$ cat src/rtl/cordic_pkg.sv
// Shared CORDIC definitions: fixed-point constants (Q2.16, scale 65536),
// the arctangent table and the controller state encoding. Used by both the
// rotation-mode and vectoring-mode CORDIC blocks.
package cordic_pkg;

  localparam int unsigned FRAC   = 16;
  localparam int          PI_2   = 102944;
  localparam int          PI     = 205887;
  localparam int          K_GAIN = 39797;  // 1/An = 0.607253 in Q0.16

  typedef enum logic [1:0] {
    ST_LOAD   = 2'd0,
    ST_ROTATE = 2'd1,
    ST_COMP   = 2'd2,
    ST_DONE   = 2'd3
  } state_t;

  // atan(2^-i) in Q2.16, i = 0..15
  function automatic int atan_lut(input logic [3:0] i);
    int a;
    case (i)
      4'd0:    a = 51472;
      4'd1:    a = 30386;
      4'd2:    a = 16055;
      4'd3:    a = 8150;
      4'd4:    a = 4091;
      4'd5:    a = 2047;
      4'd6:    a = 1024;
      4'd7:    a = 512;
      4'd8:    a = 256;
      4'd9:    a = 128;
      4'd10:   a = 64;
      4'd11:   a = 32;
      4'd12:   a = 16;
      4'd13:   a = 8;
      4'd14:   a = 4;
      default: a = 2;
    endcase
    return a;
  endfunction

endpackage

$ cat src/rtl/cordic_vec_step.sv
// Single combinational vectoring-mode micro-rotation: drives y toward zero.
// Ports:
//   x, y  : current vector, signed, XW bits
//   z     : accumulated angle, signed, ZW bits
//   i     : iteration index (shift amount and atan table index)
//   x_c, y_c, z_c : rotated vector and updated angle
module cordic_vec_step
  import cordic_pkg::*;
#(
  parameter int unsigned XW = 20,
  parameter int unsigned ZW = 19
) (
  input  logic signed [XW-1:0] x,
  input  logic signed [XW-1:0] y,
  input  logic signed [ZW-1:0] z,
  input  logic        [3:0]    i,
  output logic signed [XW-1:0] x_c,
  output logic signed [XW-1:0] y_c,
  output logic signed [ZW-1:0] z_c
);

  logic signed [XW-1:0] xs;
  logic signed [XW-1:0] ys;
  logic signed [ZW-1:0] a;

  assign xs = x >>> i;
  assign ys = y >>> i;
  assign a  = ZW'(atan_lut(i));

  // Rotate clockwise when y is non-negative, counter-clockwise otherwise
  always_comb begin
    x_c = x;
    y_c = y;
    z_c = z;
    if (!y[XW-1]) begin
      x_c = x + ys;
      y_c = y - xs;
      z_c = z + a;
    end else begin
      x_c = x - ys;
      y_c = y + xs;
      z_c = z - a;
    end
  end

endmodule

$ cat src/rtl/cordic_vectoring.sv
// Iterative vectoring-mode CORDIC: returns atan2(y, x) and magnitude of a
// Q2.16 input vector, one micro-rotation per clock.
// Optional feature macro: CORDIC_GAIN_COMP_EN adds a COMP cycle that scales
// the magnitude by 1/An; without it mag_out carries the CORDIC gain (~1.64676).
// Ports:
//   clock, reset_n : rising-edge clock, asynchronous active-low reset
//   init           : high loads/holds inputs; first low edge starts iterating
//   x_in, y_in     : signed Q2.16 vector components in [-1, 1)
//   angle_out      : signed Q3.16 radians in (-pi, pi]
//   mag_out        : signed Q3.16 magnitude
//   done           : high while angle_out/mag_out hold a valid result
module cordic_vectoring
  import cordic_pkg::*;
#(
  parameter int unsigned ITER = 16,
  parameter int unsigned W    = 18
) (
  input  logic                clock,
  input  logic                reset_n,
  input  logic                init,
  input  logic signed [W-1:0] x_in,
  input  logic signed [W-1:0] y_in,
  output logic signed [W:0]   angle_out,
  output logic signed [W:0]   mag_out,
  output logic                done
);

  localparam int unsigned XW = W + 2;
  localparam int unsigned ZW = W + 1;
  localparam int unsigned CW = 4;

  state_t               state;
  logic signed [XW-1:0] x;
  logic signed [XW-1:0] y;
  logic signed [ZW-1:0] z;
  logic        [CW-1:0] i;

  logic signed [XW-1:0] x_ext;
  logic signed [XW-1:0] y_ext;
  logic signed [XW-1:0] x_ld;
  logic signed [XW-1:0] y_ld;
  logic signed [ZW-1:0] z_ld;

  logic signed [XW-1:0] x_c;
  logic signed [XW-1:0] y_c;
  logic signed [ZW-1:0] z_c;

  assign x_ext = XW'(x_in);
  assign y_ext = XW'(y_in);

  // Quadrant pre-rotation by +/-pi/2 moves left-half-plane vectors into x >= 0
  always_comb begin
    x_ld = x_ext;
    y_ld = y_ext;
    z_ld = '0;
    if (x_in[W-1]) begin
      if (!y_in[W-1]) begin
        x_ld = y_ext;
        y_ld = -x_ext;
        z_ld = ZW'(PI_2);
      end else begin
        x_ld = -y_ext;
        y_ld = x_ext;
        z_ld = ZW'(-PI_2);
      end
    end
  end

  cordic_vec_step #(
    .XW (XW),
    .ZW (ZW)
  ) u_step (
    .x   (x),
    .y   (y),
    .z   (z),
    .i   (i),
    .x_c (x_c),
    .y_c (y_c),
    .z_c (z_c)
  );

`ifdef CORDIC_GAIN_COMP_EN
  localparam int unsigned PW = XW + 18;
  localparam logic signed [17:0] K_S = 18'(K_GAIN);

  logic signed [PW-1:0] prod_c;

  assign prod_c = PW'(x) * PW'(K_S);
`endif

  // Controller: init has priority in every state (load or abort)
  always_ff @(posedge clock or negedge reset_n) begin
    if (!reset_n) begin
      state     <= ST_LOAD;
      x         <= '0;
      y         <= '0;
      z         <= '0;
      i         <= '0;
      angle_out <= '0;
      mag_out   <= '0;
      done      <= 1'b0;
    end else if (init) begin
      state <= ST_LOAD;
      x     <= x_ld;
      y     <= y_ld;
      z     <= z_ld;
      i     <= '0;
      done  <= 1'b0;
    end else begin
      case (state)
        // LOAD performs iteration 0 on the same edge it leaves
        ST_LOAD, ST_ROTATE: begin
          x <= x_c;
          y <= y_c;
          z <= z_c;
          i <= i + CW'(1);
          if (i == CW'(ITER - 1)) begin
`ifdef CORDIC_GAIN_COMP_EN
            state <= ST_COMP;
`else
            state     <= ST_DONE;
            angle_out <= z_c;
            mag_out   <= ZW'(x_c);
            done      <= 1'b1;
`endif
          end else begin
            state <= ST_ROTATE;
          end
        end
`ifdef CORDIC_GAIN_COMP_EN
        ST_COMP: begin
          state     <= ST_DONE;
          angle_out <= z;
          mag_out   <= ZW'(prod_c >>> FRAC);
          done      <= 1'b1;
        end
`endif
        ST_DONE: begin
          state <= ST_DONE;
        end
        default: begin
          state <= ST_LOAD;
        end
      endcase
    end
  end

endmodule
$ cat config.mk
export PLATFORM = asap7
export DESIGN_NAME = cordic_vectoring
export DESIGN_NICKNAME = d
export VERILOG_FILES = /design/src/rtl/cordic_pkg.sv /design/src/rtl/cordic_vec_step.sv /design/src/rtl/cordic_vectoring.sv
export SDC_FILE = /design/constraint.sdc
export NUM_CORES = 1
export LEC_CHECK = 0
export ABC_AREA = 1
export BUFFER_PORTS_ARGS = -buffer_cell BUFx3_ASAP7_75t_R
export CAP_MARGIN = 10
export CORE_MARGIN = 0.5
export CORE_UTILIZATION = 45
export CORNER = BC
export CTS_CLUSTER_DIAMETER = 15
export CTS_CLUSTER_SIZE = 16
export DETAILED_ROUTE_END_ITERATION = 6
export GPL_ROUTABILITY_DRIVEN = 0
export PLACE_DENSITY_LB_ADDON = 0.08
export SLEW_MARGIN = 20
export SYNTH_ARGS = -nofsm -noshare
export SYNTH_HDL_FRONTEND = slang
export SYNTH_SLANG_ARGS = --single-unit
$ cat constraint.sdc
# times in ps, capacitances in fF
create_clock -name clock -period 600 [get_ports clock]
set_input_delay 120 -clock clock [delete_from_list [all_inputs] [get_ports clock]]
set_output_delay 120 -clock clock [all_outputs]
set_load 1 [all_outputs]
* Yosys cells after proc, flatten, opt, wreduce, memory -nomap -nowiden
Memories as Yosys holds them, arrays and structs flattened. Cells that the tools add are included.
Cells by class: $add $sub $neg 9, equality and inequality tests 3, shift-type cells 2, muxes and demuxes 23, bitwise gates (word level) 1, reductions and logical operators 6
Operators by type and width (number):
- 20-bit 2-to-1 mux | 10
- 19-bit 2-to-1 mux | 5
- 20-bit adder | 2
- 18-bit negator with 20-bit output | 2
- 20-bit by 4-bit >>> shifter with 20-bit output | 2
- 20-bit subtractor | 2
- 19-bit adder | 1
- 19-bit subtractor | 1
- 4-bit 2-to-1 mux | 2
- 4-bit by 1-bit adder with 4-bit output (second input constant) | 1
- 4-bit equality test (second input constant) | 1
- 2-bit 2-to-1 mux | 2
- 2-bit case mux with 2 select lines | 1
- 2-bit nonzero test | 2
- 1-bit 2-to-1 mux | 3
- 3-bit AND reduction | 1
- 2-bit by 1-bit equality test with 1-bit output (second input constant) | 1
- 2-bit equality test (second input constant) | 1
- 2-bit logical NOT | 1
- 2-bit AND reduction | 1
- 2-bit OR reduction | 1
- 1-bit NOT | 1
Word-level totals: register bits 104, memory bits (read-only) 256, bits of input ports 39, output and inout bits 39, word-level logic and storage cells 53, memories 1
Memory list:
- (no name shown) | words 16, width 16, rd ports 1, clocked after memory_dff 0, write ports 0, line cordic_pkg.sv:21 | case (i)

* Logic depth before layout (Yosys ltp)
Gate-level depths: netlist of run 1.
depth in word-level cells 5, gate-level depth with buffers 26, mapped depth without buffers 24

* Hierarchy
Synthesis of run 1 repeated with hierarchy kept, for this count alone.
Second synthesis, totals: cells, all modules 2338, area total of the unflattened synthesis 258.897 um^2
By module, submodules not included:
- cordic_vec_step | times used 1, cells each 1645, area an instance 166.329 um^2, sequential area each 0.000 um^2
- cordic_vectoring | times used 1, cells each 693, area an instance 92.568 um^2, sequential area each 39.424 um^2

* Worst setup path before layout of run 1
OpenSTA, ideal clock, no wires.
path type register to register, start point register y[19], end point register y[19], setup time 15.0 ps, arrival 419.3 ps, required time 585.0 ps, setup slack 165.7 ps, stages on the path, launching flop included 21, path buffers 5, clock period less this slack 434.3 ps, cell sequence DFFASRHQNx1 BUFx2 BUFx3 BUFx2 BUFx2 BUFx2 NAND2x1 XOR2x2 FAx1 INVx1 FAx1 INVx1 NOR3x1 OAI21x1 OAI21x1 NAND2x1 NAND2x2 NAND2x1 NAND2x1 AND2x2 OAI21x1
Between the ends: longest elaborated chain between the ends 4, elaborated cells between the ends (all ways) 5, classes of those cells add/sub (2); mux (3)
RTL lines:
- from (decl) | line cordic_vectoring.sv:34 | logic signed [XW-1:0] y;
- from (signal assigned) | line cordic_vectoring.sv:105 | y <= y_ld;
- from (signal assigned) | line cordic_vectoring.sv:114 | y <= y_c;
- 20-bit subtractor / 20-bit adder (equally long branches) | line cordic_vec_step.sv:37, cordic_vec_step.sv:41
- 20-bit 2-to-1 mux * | line cordic_vec_step.sv:35 | if (!y[XW-1]) begin
- 20-bit 2-to-1 mux * | line cordic_vectoring.sv:110 | case (state)
- 20-bit 2-to-1 mux * | line cordic_vectoring.sv:102 | end else if (init) begin
Mark *: on every way between the ends. The rest lies on a longest branch, timed or not. The select of a mux whose other input is x is not followed. A chain may end at the register's enable or synchronous reset.

* Final worst setup path of run 1
start point register i[1], end point register y[19]
Between the ends: longest elaborated chain between the ends 5, elaborated cells between the ends (all ways) 6, classes of those cells add/sub (2); shift (1); mux (3)
RTL lines:
- from (decl) | line cordic_vectoring.sv:36 | logic [CW-1:0] i;
- from (signal assigned) | line cordic_vectoring.sv:116 | i <= i + CW'(1);
- 20-bit by 4-bit >>> shifter with 20-bit output * | line cordic_vec_step.sv:26 | assign xs = x >>> i;
- 20-bit subtractor / 20-bit adder (equally long branches) | line cordic_vec_step.sv:37, cordic_vec_step.sv:41
- 20-bit 2-to-1 mux * | line cordic_vec_step.sv:35
- 20-bit 2-to-1 mux * | line cordic_vectoring.sv:110
- 20-bit 2-to-1 mux * | line cordic_vectoring.sv:102
Marks and branches as above.

==> run summary, run 1 <==
area share of xor/xnor cells in the synthesized design = 5.918%
Worst setup SP type = flop
CP Capture Type = flop
post-DR vias/cell = 7.551
critical path arrival = 545 ps
register area share after synthesis = 15.97%
final std cells w/o fill = 2518
Worst Max-Slew Pin Slew = 187.1 ps
Crit Path Max Fanout = 58
ys async rst share = 100.0%
placed instance area = 256.0 sq um
max incr delay on CP = 54 ps
static leakage = 147.0 nW
Clk Latency, worst-skew pair = 48 ps
Final min period = 510.4 ps
Ant. Diodes = 0
R2R depth = 20
DRT Pass-1 Iters = 4
dpl ws = 102.0 ps
routed via count = 19013
M3 wire len = 3097 microns
area share of fa/ha/maj cells after synthesis = 0.6851%
Tot GR Track Use = 13.08%
CP Class = flop to flop
Inst Count DP = 2502
Crit path max-delay family = compound AO/OA/AOI/OAI gates
Peak VDD IR = 3.940 mV
postcts setup bufs = 0
TritonCTS Buffers = 9
Hold Buf Count CTS = 0
CP Depth = 20
largest net degree at the start of global routing = 59
P&R area growth vs syn = 4.926%
Layout fillers = 3047
Final Util = 47.82%
crit path launch = i[1]$_DFFE_PN0P_
NumNets Final = 2387
Routed M2 length = 2706 microns
WP data required = 635 ps
Critical Path Sink = y[19]$_DFFE_PN0P_
core area = 541.7 sq um
root buffer cell = BUFx8
clock skew = 5.180 ps
fin worst setup slack = 89.64 ps
M4 wire len = 430 microns
Post-Synthesis Cells = 2226
hpwl dp = 5192 microns
clk sinks = 104
CP most frequent cell = OAI21x1
synth warn = 1
Final Hold Slack = 38.91 ps
Compound-Gate Fraction of Synth Area = 36.25%
Total Power = 4.335 mW
HP Class = flop to flop
std cell rows = 86
global-route wire length before repair = 9602 microns
RSZ-0062 raised after global routing = no
Synth Flop Type = DFFASRHQNx1
Die W = 24.42 microns
most used standard cell by instance count after synthesis = NOR2x1
share of layout cells above drive strength 1 = 17.22%
R2R setup slack = 90 ps
largest family of logic cells by synthesized area = compound AO/OA/AOI/OAI gates
clock buffer depth = 2
Fmax achieved = 1959 MHz
cts repair resizes = 0
die area = 596.4 sq um
register bit total from synthesis = 104
DR iter-0 viols = 276
CTS tree = done
Slew Viols, Final = 0
post-synth top area share = 15.97%
Initial Util = 45.57%
synth unique cells = 47
GRT overflow = 0
Slew HR = 41.53%
vias in the first global route = 17246
Worst-path clk slew = 19 ps
Synth Cell Area = 246.9 sq um
Die Y = 24.42 microns
status = completed
power density over the cells = 16740 mW/mm^2
reg2reg end = y[19]$_DFFE_PN0P_
CP Buf/Inv Count = 4
WL final = 6307 microns
DRC viols = 0
max-cap viol count = 0
Final ANT Viol Nets = 0
IO Pins = 78
syn_area_per_cell = 0.1109 sq um
Final Hold Fails = 0
RR Startpoint = i[1]$_DFFE_PN0P_
Final Cycle Share = 85.06%
Final Instance Area = 259.0 sq um
slowest CP cell = DFFASRHQNx1
critical path cell sequence = BUFx6f -> AOI21x1 -> INVx1 -> AOI21x1 -> NOR2x1 -> OAI21x1 -> XOR2x2 -> FAx1 -> INVx1 -> FAx1 -> INVx1 -> NOR3x1 -> OAI21x1 -> OAI21x1 -> NAND2x1 -> NAND2x2 -> NAND2x1 -> NAND2x1 -> AND2x2 -> OAI21x1
wire per inst = 2.505 microns
Synth top cells by count = 324 x NOR2x1, 302 x INVx1, 285 x NAND2x1, 279 x OAI21x1, 277 x AOI21x1
port bufs = 77
# H-tree levels = 3
Fin Setup TNS = 0 ps
simple logic cell fraction of the synthesized area = 31.52%
Setup-failing EPs final = 0
post-synth top area cell = DFFASRHQNx1
dominant cells by area after synthesis = DFFASRHQNx1 16%, OAI21x1 13%, AOI21x1 13%
[flip-flops by register name, summed over array words and instances, names as in the netlist]
name,flops
angle_out,19
i,4
z,19
state,2
x,20
done,1
y,20
mag_out,19
[routing by layer]
layer  track usage [%]  part of all wire, %  vias up
M1                   -                    -     7354
M2               32.99                   43    10759
M3               26.57                   49      842
M4               2.129                  6.8       58
M5               1.689                  1.1        0
M6                   0                    0        0
M7                   0                    0        -
[final cells by class]
cell class / instances / area (sq um) / area share, %
Clock inverter: 7 / 1.414 / 0.5460
Timing Repair Buffer: 104 / 9.448 / 3.648
Multi-Input combinational cell: 1706 / 183.6 / 70.89
Tie cell: 104 / 4.549 / 1.756
Inverter: 312 / 13.98 / 5.398
Tap cell: 172 / 5.016 / 1.936
Clock buffer: 9 / 1.575 / 0.6079
Sequential cell: 104 / 39.42 / 15.22
[cells in the final DEF (no fill, tap or decap), types with 6 or more instances in the layout]
cell | synthesis | routed
OA211x2 | 9 | 9
AOI21x1 | 277 | 277
FAx1 | 7 | 7
AND3x1 | 23 | 22
NAND3x1 | 36 | 36
INVx2 | 7 | 8
BUFx6f | 11 | 6
AOI22x1 | 10 | 10
AND2x2 | 56 | 56
NOR2x1 | 324 | 324
NOR3x1 | 24 | 24
NOR2x2 | 22 | 22
OR2x2 | 9 | 9
OAI21x1 | 279 | 279
INVx1 | 302 | 301
BUFx8 | 0 | 9
XNOR2x2 | 22 | 22
AO32x1 | 12 | 12
XOR2x2 | 68 | 68
BUFx3 | 7 | 98
AO21x1 | 129 | 129
NAND2x2 | 20 | 20
AO221x1 | 16 | 16
DFFASRHQNx1 | 104 | 104
NAND2x1 | 285 | 285
TIEHIx1 | 1 | 104
OA21x2 | 62 | 62
[power breakdown]
group | switching (mW) | total (mW) | internal (mW)
clock | 0.118 | 0.198 | 0.0798
combinational | 2.28 | 3.66 | 1.37
sequential | 0.148 | 0.481 | 0.333
total | 2.55 | 4.34 | 1.79
[cells by family after synthesis]
logic type | count (synthesis)
flip-flops | 104
AND/OR/NAND/NOR | 807
XOR/XNOR | 91
adder cells (fa/ha/maj) | 9
AO/OA/AOI/OAI | 799
other | 1
buffers and inverters | 415
[worst min-delay path by stage]
stage               slack (ps)               start  cells after the start                 end
global placement            38  state[0]$_DFF_PN0_                      1  state[0]$_DFF_PN0_
CTS                         39  state[0]$_DFF_PN0_                      1  state[0]$_DFF_PN0_
global route                39  state[0]$_DFF_PN0_                      1  state[0]$_DFF_PN0_
finish                      39  state[0]$_DFF_PN0_                      1  state[0]$_DFF_PN0_
floorplan                   37  state[0]$_DFF_PN0_                      1  state[0]$_DFF_PN0_
detailed placement          39  state[0]$_DFF_PN0_                      1  state[0]$_DFF_PN0_
(Power assumes the default switching activity.)
==> inputs of run 2 (changes only) <==
SYNTH_HIERARCHICAL = 1   (was not set)
SYNTH_MINIMUM_KEEP_SIZE = 0   (was not set)
==> run summary, run 2 <==
post-synth top area share = 15.23% (-0.74 points)
Synth top cells by count = 349 x INVx1, 321 x NAND2x1, 253 x OAI21x1, 239 x AOI21x1, 226 x NOR2x1
register area share after synthesis = 15.23% (-0.74 points)
max incr delay on CP = 72 ps (+18 ps)
DRT Pass-1 Iters = 4 (unchanged)
synth warn = 33 (+32)
M4 wire len = 491 microns (+14%)
Slew HR = 31.76% (-9.8 points)
Die W = 24.99 microns (+2.3%)
static leakage = 157.7 nW (+7.3%)
synth unique cells = 46 (-2.1%)
Initial Util = 45.55% (about the same)
Final Hold Fails = 0 (unchanged)
critical path arrival = 604 ps (+59 ps)
dominant cells by area after synthesis = DFFASRHQNx1 15%, OAI21x1 11%, NAND2x1 11%
syn_area_per_cell = 0.1107 sq um (-0.15%)
root buffer cell = BUFx8
Fin Setup TNS = 0 ps (unchanged)
NetSw = 2.662 mW (+4.4%)
P&R area growth vs syn = 3.903%
ys async rst share = 100.0% (unchanged)
clk sinks = 104 (unchanged)
postcts setup bufs = 0 (unchanged)
# H-tree levels = 3 (unchanged)
Ant. Diodes = 0 (unchanged)
Layout fillers = 3244 (+6.5%)
Worst Max-Slew Pin Slew = 218.4 ps (+31.27 ps)
CP Class = flop to flop
Die Y = 24.99 microns (+2.3%)
Hold Buf Count CTS = 0 (unchanged)
vias in the first global route = 17666 (+2.4%)
power density over the cells = 17340 mW/mm^2 (+3.6%)
post-synth top area cell = DFFASRHQNx1
core area = 568.4 sq um (+4.9%)
most frequent cells in the layout = 347 x INVx1, 321 x NAND2x1, 253 x OAI21x1
commonest non-fill, non-tap cell in the layout = INVx1
Internal = 2.002 mW (+12%)
slowest CP cell = NAND2x1
Slew Viols, Final = 0 (unchanged)
Final ANT Viol Nets = 0 (unchanged)
std cell rows = 88 (+2.3%)
biggest regs = x: 20 flops, y: 20 flops
critical path cell sequence = INVx2 -> INVx4 -> NAND2x1 -> OAI21x1 -> NOR2x1 -> NAND2x1 -> NAND2x2 -> NAND2x2 -> OAI21x1 -> NAND2x2 -> NOR3x2 -> NOR2x2 -> OAI21x1 -> NAND2x2 -> NOR2x2 -> NAND2x2 -> INVx2 -> OAI21x1 -> NAND2x1 -> XOR2x1 -> AND3x1 -> AO21x1
hpwl dp = 5490 microns (+5.7%)
DRC viols = 0 (unchanged)
Fmax achieved = 1763 MHz (-10%)
IO Pins = 78 (unchanged)
status = completed
Setup-failing EPs final = 0 (unchanged)
cts repair resizes = 0 (unchanged)
wire per inst = 2.567 microns (+2.5%)
Post-Synthesis Cells = 2338 (+5.0%)
most used standard cell by instance count after synthesis = INVx1
clock power share = 4.0% (-0.6 points)
die area = 624.3 sq um (+4.7%)
Final min period = 567.2 ps (+56.84 ps)
register bit total from synthesis = 104 (unchanged)
CP Capture Type = flop
Crit Path Max Fanout = 47 (-19%)
Tot GR Track Use = 13.13% (+0.049 points)
Routed M2 length = 2733 microns (+1.0%)
DR iter-0 viols = 358 (+30%)
final std cells w/o fill = 2620 (+4.1%)
Inst Count DP = 2604 (+4.1%)
CTS tree = done
share of layout cells above drive strength 1 = 19.23% (+2.0 points)
Synth Flop Type = DFFASRHQNx1
Worst-path clk slew = 18 ps (about the same)
WL final = 6726 microns (+6.6%)
WP data required = 637 ps (+2 ps)
RSZ-0062 raised after global routing = no
Synth Cell Area = 258.9 sq um (+4.9%)
fin worst setup slack = 32.79 ps (-56.84 ps)
power share of the combinational group = 88.5% (+4.2 points)
R2R setup slack = 33 ps (-57 ps)
post-DR vias/cell = 7.603 (+0.69%)
clock buffer depth = 2 (unchanged)
clock skew = 5.550 ps (+0.3697 ps)
CP most frequent cell = NAND2x2
port bufs = 77 (unchanged)
max-cap viol count = 0 (unchanged)
TritonCTS Buffers = 9 (unchanged)
Worst setup SP type = flop
HP Class = flop to flop
area of the multi-input gates = 191.4 sq um (+4.2%)
M3 wire len = 3439 microns (+11%)
switching share of power = 57.07% (-1.7 points)
Final Cycle Share = 94.53% (+9.5 points)
global-route wire length before repair = 10110 microns (+5.3%)
sequential share of power = 7.5% (-3.6 points)
GRT overflow = 0 (unchanged)
largest net degree at the start of global routing = 86 (+46%)
routed via count = 19919 (+4.8%)
register area = 39.42 sq um (unchanged)
dpl ws = 65.38 ps (-36.62 ps)
Peak VDD IR = 5.506 mV (+40%)
Clk Latency, worst-skew pair = 49 ps (about the same)
NumNets Final = 2483 (+4.0%)
[run 2: cell count changes after synthesis, moves of 25 or more]
cell | previous run | this run
OAI21x1 | 279 | 253
NAND3x1 | 36 | 61
INVx1 | 302 | 349
AO21x1 | 129 | 163
OA21x2 | 62 | 36
NAND2x1 | 285 | 321
NOR2x1 | 324 | 226
AND2x2 | 56 | 88
NAND2x2 | 20 | 46
AOI21x1 | 277 | 239
AND3x1 | 23 | 65
[run 2: final timing paths]
check / from / end / cells past startpoint
setup / recovery: i[0]$_DFFE_PN0P_ / mag_out[15]$_DFFE_PN0P_ / 22
hold / removal: z[15]$_DFFE_PN0P_ / z[15]$_DFFE_PN0P_ / 1
setup reg to reg: i[0]$_DFFE_PN0P_ / mag_out[15]$_DFFE_PN0P_ / 22
hold reg to reg: z[15]$_DFFE_PN0P_ / z[15]$_DFFE_PN0P_ / 1
max in group asynchronous: reset_n / y[8]$_DFFE_PN0P_ / 2
min in group asynchronous: reset_n / mag_out[4]$_DFFE_PN0P_ / 1
[run 2: logic make-up after synthesis]
| family | share of synthesized area (%) |
|---|---|
| XOR/XNOR | 6.611 |
| AND/OR/NAND/NOR | 33.89 |
| adder cells (fa/ha/maj) | 0.6476 |
| buffers and inverters | 10.89 |
| other | 0.01689 |
| flip-flops | 15.23 |
| AO/OA/AOI/OAI | 32.73 |
[run 2: final cells by class]
class                           count  share of cell area [%]
Clock buffer                        9                  0.5854
Clock inverter                      7                  0.4173
Inverter                          373                   6.255
Multi-Input combinational cell   1748                   71.14
Sequential cell                   104                   14.66
Tap cell                          176                   1.908
Tie cell                          104                   1.691
Timing Repair Buffer               99                   3.350
[run 2: power groups by stage]
stage                     Combinational (mW)  Clock (mW)  Sequential, mW
after floorplan                         3.69           0           0.354
after global placement                  4.11           0           0.357
after detailed placement                4.12           0           0.357
after CTS                               4.13       0.190           0.351
after global routing                    4.31       0.197           0.354
final                                   4.13       0.187           0.351
[run 2: metrics by stage]
| stage | instance area (sq um) | power [mW] | utilization [%] | hold slack, ps |
|---|---|---|---|---|
| after floorplan | 263.4 | 4.045 | - | 38.29 |
| after global placement | 266.3 | 4.462 | 46.85 | 39.34 |
| after detailed placement | 266.3 | 4.480 | 46.85 | 39.40 |
| after CTS | 269.0 | 4.674 | 47.33 | 39.91 |
| after global routing | 269.0 | 4.856 | 47.33 | 41.23 |
| final | 269.0 | 4.665 | 47.33 | 40.22 |
[run 2: layer usage]
metal,part of all wire [%],global-route usage [%],vias to the layer above
M7,0,0,-
M5,0.91,1.174,0
M3,51,27.79,886
M1,-,-,7614
M6,0,0,0
M2,41,32.21,11354
M4,7.3,2.173,65
[run 2: critical path: cells and delay by family, from the launching register on]
family / cells / cell delay [ps]
AND/OR/NAND/NOR: 13 / 262
AO/OA/AOI/OAI: 5 / 109
XOR/XNOR: 1 / 20
flip-flops: 1 / 56
buffers and inverters: 3 / 45
==> inputs of run 3 (changes only) <==
RECOVER_POWER = 100   (was not set)
==> run summary, run 3 (synthesis gave the netlist of run 2 again) <==
status = completed
Final min period = 569.4 ps (+2.146 ps)
Final Hold Fails = 0 (unchanged)
max incr delay on CP = 70 ps (-2 ps)
Worst Max-Slew Pin Slew = 286.8 ps (+68.43 ps)
CP Buf/Inv Count = 4 (+1)
area of the multi-input gates = 191.0 sq um (-0.18%)
critical path arrival = 604 ps (about the same)
Setup-failing EPs final = 0 (unchanged)
power density over the cells = 17370 mW/mm^2 (+0.20%)
Crit Path Max Fanout = 47 (unchanged)
Total Power = 4.656 mW (-0.19%)
wire per inst = 2.564 microns (-0.12%)
vias in the first global route = 17666 (unchanged)
clock skew = 5.495 ps (-0.05543 ps)
hpwl dp = 5490 microns (unchanged)
WP data required = 634 ps (-3 ps)
clock buffer depth = 2 (unchanged)
core area = 568.4 sq um (unchanged)
DRT Pass-1 Iters = 4 (unchanged)
Die W = 24.99 microns (unchanged)
die area = 624.3 sq um (unchanged)
CP most frequent cell = NAND2x1
Worst setup SP type = flop
Fin Setup TNS = 0 ps (unchanged)
Final Instance Area = 268.0 sq um (-0.38%)
root buffer cell = BUFx8
Slew HR = 10.38% (-21 points)
WL final = 6718 microns (-0.12%)
Ant. Diodes = 0 (unchanged)
IO Pins = 78 (unchanged)
RR Startpoint = i[0]$_DFFE_PN0P_
Initial Util = 45.55% (unchanged)
largest net degree at the start of global routing = 86 (unchanged)
cts repair resizes = 0 (unchanged)
CTS tree = done
Crit path max-delay family = simple AND/OR/NAND/NOR gates
Final ANT Viol Nets = 0 (unchanged)
postcts setup bufs = 0 (unchanged)
Layout fillers = 3269 (+0.77%)
# H-tree levels = 3 (unchanged)
worst hold start = z[15]$_DFFE_PN0P_
commonest non-fill, non-tap cell in the layout = INVx1
CP Capture Type = flop
static leakage = 155.8 nW (-1.2%)
NumNets Final = 2483 (unchanged)
register area = 39.42 sq um (unchanged)
std cell rows = 88 (unchanged)
Tot GR Track Use = 13.13% (unchanged)
routed via count = 19847 (-0.36%)
DRC viols = 0 (unchanged)
RSZ-0062 raised after global routing = no
Slew Viols, Final = 0 (unchanged)
global-route wire length before repair = 10110 microns (unchanged)
P&R area growth vs syn = 3.503%
Worst-path clk slew = 18 ps (about the same)
most frequent cells in the layout = 350 x INVx1, 323 x NAND2x1, 253 x OAI21x1
slowest CP cell = NAND2x1
biggest regs = x: 20 flops, y: 20 flops
DR iter-0 viols = 329 (-8.1%)
placed instance area = 266.3 sq um (unchanged)
Clk Latency, worst-skew pair = 49 ps (about the same)
GRT overflow = 0 (unchanged)
port bufs = 77 (unchanged)
share of layout cells above drive strength 1 = 18.90% (-0.33 points)
Final Hold Slack = 40.27 ps (+0.04140 ps)
crit path launch = i[0]$_DFFE_PN0P_
max-cap viol count = 0 (unchanged)
CP Class = flop to flop
Fmax achieved = 1756 MHz (-0.38%)
final std cells w/o fill = 2620 (unchanged)
HP Class = flop to flop
TritonCTS Buffers = 9 (unchanged)
Peak VDD IR = 5.482 mV (-0.45%)
clk sinks = 104 (unchanged)
post-DR vias/cell = 7.575 (-0.36%)
Hold Buf Count CTS = 0 (unchanged)
Final Cycle Share = 94.89% (+0.36 points)
critical path cell sequence = INVx1 -> INVx4 -> NAND2x1 -> OAI21x1 -> NOR2x1 -> NAND2x1 -> NAND2x1 -> NAND2x1 -> NOR2x2 -> NAND2x1 -> OAI21x1 -> XNOR2x2 -> NOR2x1 -> INVx2 -> NAND2x1 -> INVx1 -> AND2x2 -> AND2x2 -> NAND2x1 -> NOR2x1 -> NOR2x1 -> XOR2x1 -> AOI22x1 -> OAI21x1
Inst Count DP = 2604 (unchanged)
Die Y = 24.99 microns (unchanged)
run 3: cell types whose count changed in the layout (fill, tap and decap cells not counted), moves of 3 or more:
cell and change:
BUFx2 +44, INVx1 +3, NOR2x2 -3, BUFx3 -44, INVx2 -3, NOR2x1 +3
run 3: final cells by class:
class,instances,area share (%)
Clock buffer,9,0.5876
Clock inverter,7,0.4190
Inverter,373,6.263
Multi-Input combinational cell,1748,71.28
Sequential cell,104,14.71
Tap cell,176,1.915
Tie cell,104,1.698
Timing Repair Buffer,99,3.123
run 3: through the flow:
stage	worst slack [ps]	util (%)
detailed placement	65.38	46.85
global placement	70.83	46.85
finish	30.65	47.14
floorplan	144.1	-
global route	14.12	47.14
CTS	65.12	47.33
run 3: path summary, 6_finish.rpt:
path                       slack (ps)                endpoint  cells after the start
max                                31       y[16]$_DFFE_PN0P_                     24
min                                40       z[15]$_DFFE_PN0P_                      1
max reg2reg                        31       y[16]$_DFFE_PN0P_                     24
min reg2reg                        40       z[15]$_DFFE_PN0P_                      1
max in group asynchronous         329       y[12]$_DFFE_PN0P_                      2
min in group asynchronous         121  mag_out[4]$_DFFE_PN0P_                      1
run 3: per-layer routing:
layer  wire length (microns)  vias to the layer above  share of wire (%)  GRT usage, %
M4                       465                       67                6.9         2.173
M6                         0                        0                  0             0
M1                         -                     7614                  -             -
M3                      3434                      832                 51         27.79
M7                         0                        -                  0             0
M2                      2755                    11334                 41         32.21
M5                        63                        0               0.94         1.174
run 3: where the power goes:
group          total (mW)  switching [mW]  internal [mW]
combinational        4.12            2.52           1.60
clock               0.187           0.109         0.0777
sequential          0.351          0.0260          0.325
total                4.66            2.66           2.00
